`src/rtl/matrix_result_streamer.sv`:
```
// Serialises a 2x2 matrix product into a valid/ready element stream.
// One active slot plus one pending slot absorb back-to-back done pulses.
module matrix_result_streamer #(
  parameter int DATA_W    = 16,
  parameter bit COL_MAJOR = 1'b0
) (
  input  logic              clk,
  input  logic              rst,
  input  logic              done_in,
  input  logic [DATA_W-1:0] c11_in,
  input  logic [DATA_W-1:0] c12_in,
  input  logic [DATA_W-1:0] c21_in,
  input  logic [DATA_W-1:0] c22_in,
  output logic              m_valid,
  input  logic              m_ready,
  output logic [DATA_W-1:0] m_data,
  output logic [1:0]        m_index,
  output logic              m_last,
  output logic              busy,
  input  logic              ovf_clr,
  output logic              overflow
);

  typedef enum logic {IDLE, STREAM} state_t;

  state_t            state, state_nxt;
  logic [1:0]        beat;
  logic              pend_full, pend_full_nxt;
  logic [DATA_W-1:0] act_c  [4];
  logic [DATA_W-1:0] pend_c [4];

  logic xfer, fin;
  logic load_act_new, load_act_pend, load_pend, ovf_set;

  // Slot index of the element emitted on a given beat; column order swaps C12/C21.
  function automatic logic [1:0] elem_pos(input logic [1:0] b);
    return COL_MAJOR ? {b[0], b[1]} : b;
  endfunction

  always_comb begin
    xfer          = m_valid && m_ready;
    fin           = xfer && (beat == 2'd3);
    load_act_new  = done_in && ((state == IDLE) || (fin && !pend_full));
    load_act_pend = fin && pend_full;
    load_pend     = done_in && (state == STREAM) &&
                    ((fin && pend_full) || (!fin && !pend_full));
    ovf_set       = done_in && (state == STREAM) && !fin && pend_full;
    pend_full_nxt = pend_full;
    if (load_pend)          pend_full_nxt = 1'b1;
    else if (load_act_pend) pend_full_nxt = 1'b0;
  end

  always_ff @(posedge clk) begin
    if (rst) state <= IDLE;
    else     state <= state_nxt;
  end

  always_comb begin
    state_nxt = state;
    case (state)
      IDLE:    if (done_in) state_nxt = STREAM;
      STREAM:  if (fin && !pend_full && !done_in) state_nxt = IDLE;
      default: state_nxt = IDLE;
    endcase
  end

  always_comb begin
    m_valid = (state == STREAM);
    m_index = beat;
    m_last  = m_valid && (beat == 2'd3);
    m_data  = m_valid ? act_c[elem_pos(beat)] : '0;
  end

  always_ff @(posedge clk) begin
    if (rst) begin
      beat      <= 2'd0;
      pend_full <= 1'b0;
      overflow  <= 1'b0;
      busy      <= 1'b0;
    end else begin
      if (fin || load_act_new) beat <= 2'd0;
      else if (xfer)           beat <= beat + 2'd1;
      pend_full <= pend_full_nxt;
      // A dropped matrix on the same edge as a clear keeps the flag set.
      if (ovf_set)      overflow <= 1'b1;
      else if (ovf_clr) overflow <= 1'b0;
      busy <= (state_nxt == STREAM) || pend_full_nxt;
    end
  end

  always_ff @(posedge clk) begin
    if (load_act_new) begin
      act_c[0] <= c11_in;
      act_c[1] <= c12_in;
      act_c[2] <= c21_in;
      act_c[3] <= c22_in;
    end else if (load_act_pend) begin
      act_c <= pend_c;
    end
    if (load_pend) begin
      pend_c[0] <= c11_in;
      pend_c[1] <= c12_in;
      pend_c[2] <= c21_in;
      pend_c[3] <= c22_in;
    end
  end

endmodule

```
`config.mk`:
```
export PLATFORM = ihp-sg13g2
export DESIGN_NAME = matrix_result_streamer
export DESIGN_NICKNAME = d
export VERILOG_FILES = /design/src/rtl/matrix_result_streamer.sv
export SDC_FILE = /design/constraint.sdc
export NUM_CORES = 1
export LEC_CHECK = 0
export BUFFER_PORTS_ARGS = -buffer_cell sg13g2_buf_2
export CAP_MARGIN = 20
export CORE_MARGIN = 20
export CORE_UTILIZATION = 40
export CTS_BUF_LIST = sg13g2_buf_16
export DETAILED_ROUTE_END_ITERATION = 8
export MAX_ROUTING_LAYER = Metal4
export SYNTH_ARGS = -nofsm -noshare
export SYNTH_HDL_FRONTEND = slang
export SYNTH_SLANG_ARGS = --single-unit
```
`constraint.sdc`:
```
create_clock -name clk -period 1.2 [get_ports clk]
set_input_delay 0.06 -clock clk [delete_from_list [all_inputs] [get_ports clk]]
set_output_delay 0.06 -clock clk [all_outputs]
set_load 0.005 [all_outputs]
```
Yosys cells after proc, flatten, opt, wreduce, memory -nomap -nowiden
Index checks and enable logic that the tools add are counted.
{"block": "word_totals", "ff_bits": 134, "latchBits": 0, "ram_bits": 0, "mem_bits_ro": 0, "input_bits": 69, "output_inout_bits": 22, "wordCells": 53, "memories": 0}
{"block": "op_classes", "n_addsub": 1, "mul": 0, "div_mod_pow": 0, "magnitude_cmp": 1, "eq_ne": 1, "n_shift": 0, "muxes": 13, "n_bitwise": 2, "n_reduce_logical": 22}
{"operator": "two-way mux 64 bit", "count": 2}
{"operator": "two-way mux 16 bit", "count": 3}
{"operator": "binary-select mux 16 bit (select 2 bit)", "count": 1}
{"operator": "logical AND 1 bit", "count": 12}
{"operator": "two-way mux 1 bit", "count": 6}
{"operator": "logical OR 1 bit", "count": 4}
{"operator": "nonzero test 2 bit", "count": 2}
{"operator": ">= comparator 3 bit (second input constant)", "count": 1}
{"operator": "logical NOT 1 bit", "count": 3}
{"operator": "NOT 2 -> 3 bit", "count": 1}
{"operator": "adder 2 x 1 -> 2 bit (second input constant)", "count": 1}
{"operator": "equality test 2 bit (second input constant)", "count": 1}
{"operator": "case mux 1 bit (2 select lines)", "count": 1}
{"operator": "OR reduction 2 bit", "count": 1}
{"operator": "NOT 1 bit", "count": 1}

Longest topological paths before layout
Gate-level depths: netlist (run 1).
{"block": "depth", "ltp_word": 8, "ltp_mapped": 7, "mapped_depth_nobuf": 4}

Worst setup path before layout (run 1)
OpenSTA, ideal clock, no wires.
{"block": "synth_path", "path_type": "reg-to-reg", "startpoint": "register beat[0], in the netlist m_index[0]", "endpoint": "register pend_c[11] (netlist name)", "setup_ns": 0.122, "arrival_ns": 0.981, "required_ns": 1.078, "setup_slack_ns": 0.098, "path_stages_with_launch": 8, "n_path_buf": 3, "cell_sequence": "dfrbpq_1 > buf_8 > nand3_1 > xor2_1 > nand2b_1 > buf_4 > buf_4 > mux2_1"}
{"block": "synth_between", "elab_chain_cells": 6, "word_cells_on_any_way": 7, "classes_between": "eq/ne: 1; reduce/logical: 6"}
{"item": "start, declared", "line_no": "27", "source": "logic [1:0] beat;"}
{"item": "start signal, assigned", "line_no": "82", "source": "else if (xfer) beat <= beat + 2'd1;"}
{"item": "equality test 2 bit (*)", "line_no": "42", "source": "fin = xfer && (beat == 2'd3);"}
{"item": "logical AND 1 bit (*)", "line_no": "42"}
{"item": "logical NOT 1 bit", "line_no": "46", "source": "((fin && pend_full) || (!fin && !pend_full));"}
{"item": "logical AND 1 bit", "line_no": "46"}
{"item": "logical OR 1 bit (*)", "line_no": "46"}
{"item": "logical AND 1 bit (*)", "line_no": "45", "source": "load_pend = done_in && (state == STREAM) &&"}
{"item": "end, declared", "line_no": "30", "source": "logic [DATA_W-1:0] pend_c [4];"}
Every way passes the cells marked *; elsewhere a longest branch is shown, timed or not.
A chain may end at the register's enable or synchronous reset.

Final worst setup path (run 1)
{"block": "layout_path", "startpoint": "register beat[0], in the netlist m_index[0]", "endpoint": "register act_c[61] (netlist name)"}
{"block": "layout_between", "elab_chain_cells": 6, "word_cells_on_any_way": 8, "classes_between": "eq/ne: 1; mux: 1; reduce/logical: 6"}
{"item": "equality test 2 bit (*)", "line_no": "42"}
{"item": "logical AND 1 bit (*)", "line_no": "42"}
{"item": "logical AND 1 bit", "line_no": "43", "source": "load_act_new = done_in && ((state == IDLE) || (fin && !pend_full));"}
{"item": "logical OR 1 bit", "line_no": "43"}
{"item": "logical AND 1 bit", "line_no": "43"}
{"item": "two-way mux 64 bit / nonzero test 2 bit (equally long branches)"}
{"item": "end signal, assigned", "line_no": "98", "source": "act_c <= pend_c;"}
{"item": "end, declared", "line_no": "29", "source": "logic [DATA_W-1:0] act_c [4];"}
Marked as above.

==> flow_summary.json, run 1 <==
{
  "status": "finished with violations",
  "violations": "negative hold slack, max-fanout violations, negative setup slack",
  "cap_violations": 0,
  "design.core.area_um2": 28300,
  "overflow": 0,
  "num_rows": 44,
  "worst_slew_pin_slew_ns": 0.162,
  "cts_tree": "done",
  "root_buffer": "buf_16",
  "whs_ns": -0.0119,
  "die-area_um2": 44200,
  "synth.distinct_cells": 24,
  "hpwl_mm": 16.5,
  "worst_slack_ns": -0.0133,
  "pin_count": 91,
  "drt_first_iter_violations": 112,
  "end_kind": "register",
  "final.period_utilization_pct": 101,
  "route.detailed.drc": 0,
  "p_leak_uw": 0.875,
  "wl_metal3_mm": 9.81,
  "hold_path_class": "in2reg",
  "area_delta_synth_final_pct": 46.9,
  "cp_data_arrival_time_ns": 1.38,
  "grt_max_degree": 17,
  "netlist_instances": 415,
  "path_cells": "nand3_1 > o21ai_1 > nand2_2 > buf_4 > buf_4 > buf_4 > mux2_1",
  "insertion_delay_ns": 0.28,
  "antenna_cells": 0,
  "holdPathEnd": "m_valid",
  "cts.sinks": 134,
  "vias": 4129,
  "wl_per_cell_um": 28.5,
  "wl_metal2_mm": 12.5,
  "cp_slowest_cell": "dfrbpq_2",
  "nets": 854,
  "critPathBufInv": 3,
  "numPortBuffers": 90,
  "synth_mux_area_share_pct": 35.3,
  "worstSetupPathType": "reg2reg",
  "synthSimpleGateAreaFrac_pct": 2.58,
  "die_h_um": 210,
  "cts_made_buffers": 49,
  "grt_pass1_wl_mm": 34.4,
  "hp-start": "done_in",
  "fmax_mhz": 824,
  "fillers": 1355,
  "reg2reg_to": "act_c[61]",
  "finClkSkew_ns": 0.00608,
  "via_per_inst": 5.23,
  "nWellTaps": 0,
  "min_path_cells": 3,
  "finalWirelength_mm": 22.5,
  "ys_seq_area_share_pct": 56.6,
  "ys_warn_count": 1,
  "grt_pass1_vias": 4746,
  "ant_nets": 0,
  "cp-startpoint": "m_index[0]",
  "min_period_ns": 1.21,
  "clock_path_buffers": 3,
  "r2r_slack_ns": -0.01,
  "hold_violations": 1,
  "final_cell_mix": "mux2_1, tiehi, dfrbpq_1",
  "clk_pin_slew_ns": 0.02,
  "setup_viol": 22,
  "synth_area_um2": 11600,
  "critPathRequiredTime_ns": 1.37,
  "stdcell_area_um2": 17000,
  "ff2ff_path_depth": 7,
  "die_x_um": 210,
  "synth_seq_cells": 134,
  "grt_antenna_before_repair": 0,
  "gp_congestion": 0.638,
  "r2r-start": "m_index[0]",
  "maxSlewViolCount": 0,
  "post_dp_cell_area_um2": 13400,
  "htree_levels": 5,
  "slowest_delay_ns": 0.20,
  "initial_utilization_pct": 41.1,
  "drv_fanout": 1,
  "layout_commonest_cell": "mux2_1",
  "avgSynthCellArea_um2": 28.0,
  "critPathTopFamily": "buffers and inverters",
  "grt_use_total_pct": 9.55,
  "cp_common_cell": "buf_4",
  "drive_above_1_share_pct": 23.4,
  "crit_fanout": 8,
  "start_kind": "register",
  "max-vdd-ir-drop_uv": 10500,
  "synth_comb_area_leader": "multiplexers",
  "synth_xor_area_share_pct": 0.375,
  "slew_headroom_pct": 93.5,
  "pre_cts_slack_ns": -0.0115,
  "p_total_uw": 16500,
  "rsz0062_at_grt": "true",
  "wl_metal4_um": 183,
  "p_per_area_nw_per_um2": 969,
  "first_pass_iters": 4,
  "synth_compound_area_share_pct": 0.391,
  "post-route-util_pct": 60.3
}
-- report_power, final --
| part | switching [uW] | internal (uW) |
|---|---|---|
| combinational | 425 | 946 |
| clock | 1970 | 5920 |
| sequential | 275 | 6980 |
-- final cells by class --
type / count / area, um2 / area share, %
sequential: 134 / 6570 / 38.5
inverter: 1 / 5.44 / 0.0319
tie: 134 / 973 / 5.71
clock inverter: 6 / 32.7 / 0.192
multi-input combinational: 249 / 4490 / 26.3
clock buffer: 49 / 2220 / 13.0
timing repair buffer: 216 / 2750 / 16.2
-- state kept, by name (all words and copies together) (netlist names) --
name,count
pend_c,64
act_c,64
m_index,2
overflow,1
pend_full,1
busy,1
m_valid,1
-- cells in the mapped netlist --
cell type	n	area share [%]
nand2b_1	1	0.078
nor3_1	2	0.16
nand4_1	1	0.094
a21oi_1	2	0.16
and2_1	18	1.4
nand2_1	4	0.25
nand3_1	2	0.16
xnor2_1	1	0.13
and3_1	1	0.11
buf_1	6	0.38
buf_4	7	0.88
mux2_1	192	30
dfrbpq_1	134	57
tiehi	1	0.063
buf_2	9	0.70
nand3b_1	1	0.11
o21ai_1	3	0.23
nor2_1	2	0.13
xor2_1	2	0.25
buf_16	6	2.3
inv_1	1	0.047
mux4_1	16	5.3
nand2_2	1	0.094
buf_8	2	0.41
-- timing repair --
item,in CTS,in global routing
resized for setup,25,24
setup buffers,0,13
hold buffers,66,0
endpoints found under the setup margin,33,131
hold endpoints to repair,131,0
pin swaps,1,4
-- cell families after synthesis --
family	count (synthesis)
multiplexers	208
flip-flops	134
AND/OR/NAND/NOR	33
buffers and inverters	31
AO/OA/AOI/OAI	5
XOR/XNOR	3
other	1
-- per-stage QoR --
stage                      TNS, ns  std cells
after floorplan                  0        548
after global placement           0        656
after detailed placement   -0.0160        656
after CTS                 -0.00455        777
after global routing         -5.30        789
final                       -0.111        789
-- worst max path at each step --
stage	endpoint	cells after the start
finish	act_c[61]	7
global route	act_c[44]	7
CTS	m_data[0]	5
detailed placement	act_c[40]	6
global placement	act_c[40]	6
floorplan	pend_c[11]	7
-- metal layers --
layer | global-route usage (%) | vias to the layer above | part of all wire [%]
Metal2 | 17.4 | 1847 | 56
Metal1 | - | 2253 | -
Metal5 | - | - | 0
Metal4 | 0 | 0 | 0.81
Metal3 | 10.9 | 29 | 44
-- tightest hold or removal path, cell delays in order --
cell and delay [ns]:
buf_2 0.08, inv_1 0.04, a21oi_1 0.05
Note: power is estimated with default switching activity, not from simulation.
==> inputs of run 2 (changes only) <==
BUFFER_PORTS_ARGS = unset   (was -buffer_cell sg13g2_buf_2)
CORE_UTILIZATION = 60   (was 40)
DONT_BUFFER_PORTS = 1   (was unset)
HOLD_SLACK_MARGIN = 0.08   (was unset)
PLACE_DENSITY = 0.8   (was unset)
==> flow_summary.json, run 2 (synthesized netlist as in run 1, its figures left out) <==
{
  "cp_slowest_cell": "dfrbpq_1",
  "die_h_um": 179,
  "insertion_delay_ns": 0.30,
  "fmax_mhz": 788,
  "route.detailed.drc": 0,
  "drv_fanout": 1,
  "status": "finished with violations",
  "fin_setup_tns_ns": -0.997,
  "dr.max_layer_used": "Metal4",
  "finalWirelength_mm": 27.0,
  "hold_path_class": "in2reg",
  "p_leak_uw": 0.357,
  "finClkSkew_ns": 0.0191,
  "path_cells": "and2_2 > nand4_1 > buf_2 > buf_4 > buf_4 > mux2_1 > mux2_1",
  "cap_violations": 0,
  "htree_levels": 5,
  "die-area_um2": 32100,
  "final_cell_mix": "mux2_1, tiehi, dfrbpq_1",
  "pin_count": 91,
  "slew_headroom_pct": 90.5,
  "antenna_cells": 0,
  "cp.depth": 7,
  "ff2ff_path_depth": 7,
  "vias": 4448,
  "cp_data_arrival_time_ns": 1.44,
  "area_delta_synth_final_pct": 43.0,
  "setup_viol": 37,
  "wl_metal3_mm": 10.1,
  "overflow": 0,
  "critPathRequiredTime_ns": 1.37,
  "cts.sinks": 134,
  "critPathBufInv": 3,
  "first_pass_iters": 4,
  "grt_use_total_pct": 14.1,
  "grt_antenna_before_repair": 0,
  "max-vdd-ir-drop_uv": 21200,
  "layout_commonest_cell": "mux2_1",
  "wl_metal4_um": 948,
  "final_cells": 705,
  "hold_violations": 0,
  "num_rows": 36,
  "gp_congestion": 0.614,
  "maxSlewViolCount": 0,
  "numPlacedInstances": 561,
  "cts_made_buffers": 49,
  "worstSetupPathType": "reg2reg",
  "end_kind": "register",
  "final.period_utilization_pct": 106,
  "p_per_area_nw_per_um2": 1010,
  "rsz0062_at_grt": "true",
  "wl_metal2_mm": 16.0,
  "worst_slack_ns": -0.0689,
  "initial_utilization_pct": 61.5,
  "ant_nets": 0,
  "root_buffer": "buf_16",
  "hpwl_mm": 15.6,
  "drive_above_1_share_pct": 14.0,
  "crit_fanout": 8,
  "clock_path_buffers": 3,
  "via_per_inst": 6.31,
  "violations": "max-fanout violations, negative setup slack",
  "clk_pin_slew_ns": 0.02,
  "grt_pass1_wl_mm": 35.5,
  "drt_first_iter_violations": 307,
  "worst_slew_pin_slew_ns": 0.237,
  "nWellTaps": 0,
  "min_path_cells": 5,
  "nets": 770,
  "min_period_ns": 1.27,
  "cts_tree": "done",
  "critPathTopFamily": "buffers and inverters",
  "design.core.area_um2": 18900,
  "grt_max_degree": 17,
  "wl_per_cell_um": 38.3,
  "grt_pass1_vias": 4520,
  "die_x_um": 179,
  "start_kind": "register",
  "slowest_delay_ns": 0.19,
  "numPortBuffers": 0
}
==> run 2: per-stage QoR <==
step	hold WS (ns)	cell area (um2)	power (uW)	setup WS (ns)	util [%]
after floorplan	0.162	12600	8130	0.0976	-
after global placement	0.117	12500	8270	0.0290	66.2
after detailed placement	0.125	12500	8350	-0.0296	66.2
after CTS	0.103	16000	16400	-0.00582	84.8
after global routing	0.221	16600	17100	-0.146	87.9
final	0.255	16600	16700	-0.0689	87.9
==> run 2: area by class of cell <==
class | instances | area (um2)
Sequential cell | 134 | 6570
Multi-Input combinational cell | 249 | 4490
Timing Repair Buffer | 132 | 2310
Fill cell | 425 | 2280
Clock buffer | 49 | 2220
Tie cell | 134 | 973
Clock inverter | 6 | 32.7
Inverter | 1 | 5.44
==> run 2: worst paths after layout <==
| path | to | slack [ns] | start |
|---|---|---|---|
| min | m_valid | 0.26 | m_ready |
| max reg2reg | act_c[63] | -0.07 | m_valid |
| min reg2reg | pend_c[29] | 0.31 | pend_c[29] |
| max | act_c[63] | -0.07 | m_valid |
==> run 2: where the power goes <==
| part | internal, uW | switching [uW] | total [uW] |
|---|---|---|---|
| Combinational | 920 | 492 | 1410 |
| Sequential | 6980 | 339 | 7320 |
| Clock | 5920 | 2080 | 8000 |
| Total | 13800 | 2910 | 16700 |
==> run 2: metal layers <==
| layer | GRT usage, % | vias up |
|---|---|---|
| Metal1 | - | 2089 |
| Metal2 | 28.0 | 2190 |
| Metal3 | 13.9 | 169 |
| Metal4 | 0.429 | 0 |
| Metal5 | - | - |
==> run 2: worst reg2reg max path: cells and delay by family (launching register included) <==
family | cells | stage delay, ns
buf+inv | 3 | 0.39
flops | 1 | 0.19
mux | 2 | 0.29
simple gates | 2 | 0.27
==> run 2: timing repair <==
item / CTS / global route
pin swaps: 4 / 5
resized for setup: 23 / 44
hold buffers: 69 / 1
hold endpoints to repair: 134 / 1
endpoints found under the setup margin: 99 / 133
setup buffers: 2 / 17
==> inputs of run 3 (changes only) <==
PLACE_DENSITY = 0.79   (was 0.8)
==> flow_summary.json, run 3 (synthesized netlist as in run 1, its figures left out) <==
{
  "status": "finished with violations",
  "violations": "max-fanout violations, negative setup slack",
  "wl_metal3_mm": 10.1,
  "layout_commonest_cell": "mux2_1",
  "worst_slew_pin_slew_ns": 0.237,
  "critPathRequiredTime_ns": 1.36,
  "final_cells": 700,
  "finalWirelength_mm": 27.3,
  "overflow": 0,
  "area_delta_synth_final_pct": 43.4,
  "numPlacedInstances": 565,
  "hold_violations": 0,
  "p_per_area_nw_per_um2": 1010,
  "route.detailed.drc": 0,
  "r2r_slack_ns": -0.06,
  "gp_congestion": 0.622,
  "hold_path_class": "in2reg",
  "root_buffer": "buf_16",
  "clk_pin_slew_ns": 0.02,
  "start_kind": "register",
  "clockPowerShare_pct": 47.7,
  "rsz0062_at_grt": "true",
  "die_h_um": 179,
  "drt_first_iter_violations": 279,
  "finClkSkew_ns": 0.0153,
  "power_frac_seq_pct": 43.7,
  "max-vdd-ir-drop_uv": 10100,
  "grt_use_total_pct": 14.5,
  "drive_above_1_share_pct": 14.3,
  "design.core.area_um2": 18900,
  "cap_violations": 0,
  "initial_utilization_pct": 61.5,
  "worst_slack_ns": -0.0568,
  "ant_nets": 0,
  "die_x_um": 179,
  "swShare_pct": 17.5,
  "internal_power_uw": 13800,
  "die-area_um2": 32100,
  "cp_data_arrival_time_ns": 1.41,
  "wl_per_cell_um": 39.0,
  "cts_made_buffers": 49,
  "cts.sinks": 134,
  "maxSlewViolCount": 0,
  "pre_cts_slack_ns": -0.0356,
  "wl_metal4_mm": 1.58,
  "clock_path_buffers": 3,
  "pin_count": 91,
  "pwr-share-comb_pct": 8.6,
  "vias": 4424,
  "grt_antenna_before_repair": 0,
  "wl_metal2_mm": 15.6,
  "final.period_utilization_pct": 105,
  "drv_fanout": 1,
  "cts_tree": "done",
  "nWellTaps": 0,
  "worstSetupPathType": "reg2reg",
  "fillers": 421,
  "p_sw_uw": 2930,
  "grt_pass1_wl_mm": 36.5,
  "via_per_inst": 6.32,
  "p_leak_uw": 0.355,
  "grt_pass1_vias": 4544,
  "first_pass_iters": 4,
  "crit_fanout": 8,
  "fmax_mhz": 796,
  "setup_viol": 61,
  "end_kind": "register",
  "hpwl_mm": 14.8,
  "grt_max_degree": 17,
  "min_period_ns": 1.26,
  "htree_levels": 5,
  "slew_headroom_pct": 90.5,
  "insertion_delay_ns": 0.29,
  "num_rows": 36,
  "nets": 765,
  "numPortBuffers": 0,
  "antenna_cells": 0,
  "final_cell_mix": "mux2_1, tiehi, dfrbpq_1"
}
-- run 3: cell count changes in the layout (fill, tap and decap cells not counted) --
cell,delta
buf_8,-4
buf_1,-5
nand2b_1,+1
buf_16,+4
nand2b_2,-1
buf_2,-1
buf_4,+3
dlygate4sd3_1,-2
-- run 3: power groups by stage --
stage	Clock (uW)	Sequential (uW)	Combinational, uW
after floorplan	0	7180	946
after global placement	0	7270	996
after detailed placement	0	7310	1020
after CTS	7900	7290	1300
after global routing	8200	7380	1530
final	8000	7330	1440
-- run 3: critical path: stages, from the launching register on --
cell and delay [ns]:
dfrbpq_2 0.19, nand3_1 0.10, buf_4 0.10, o21ai_1 0.19
nand2_2 0.10, buf_8 0.11, buf_16 0.09, buf_16 0.08
mux2_1 0.16
-- run 3: layout make-up --
| type | instances | area (um2) | share of cell area (%) |
|---|---|---|---|
| clock buffer | 49 | 2220 | 13.4 |
| clock inverter | 6 | 32.7 | 0.196 |
| inverter | 1 | 5.44 | 0.0327 |
| multi-input combinational | 249 | 4480 | 26.9 |
| sequential | 134 | 6570 | 39.5 |
| tie | 134 | 973 | 5.84 |
| timing repair buffer | 127 | 2360 | 14.2 |
-- run 3: final timing paths --
kind,from,endpoint,cells after the start
setup / recovery,m_index[0],act_c[38],8
setup reg to reg,m_index[0],act_c[38],8
hold reg to reg,pend_c[49],pend_c[49],1
hold / removal,done_in,act_c[25],4
-- run 3: through the flow --
step / total power, uW / instance area [um2] / setup TNS, ns / util, % / hold WS [ns]
6_report: 16800 / 16600 / -1.32 / 88.2 / 0.122
5_1_grt: 17100 / 16600 / -6.83 / 88.2 / 0.0837
4_1_cts: 16500 / 16400 / -0.167 / 86.7 / 0.102
3_5_place_dp: 8330 / 12600 / -0.627 / 66.7 / 0.117
3_3_place_gp: 8270 / 12600 / 0 / 66.7 / 0.118
2_1_floorplan: 8130 / 12600 / 0 / - / 0.162
-- run 3: layer usage --
metal | global-route usage, % | part of all wire [%]
Metal4 | 0.800 | 5.8
Metal3 | 14.3 | 37
Metal5 | - | 0
Metal2 | 28.6 | 57
-- run 3: repair_timing --
| action | 4_1_cts | 5_1_grt |
|---|---|---|
| setup buffers | 6 | 6 |
| gates resized for setup | 43 | 20 |
| cloned | 0 | 0 |
| pin swaps | 3 | 4 |
| hold buffers | 68 | 0 |
| setup endpoints to repair | 130 | 135 |
| endpoints found under the hold margin | 134 | 0 |
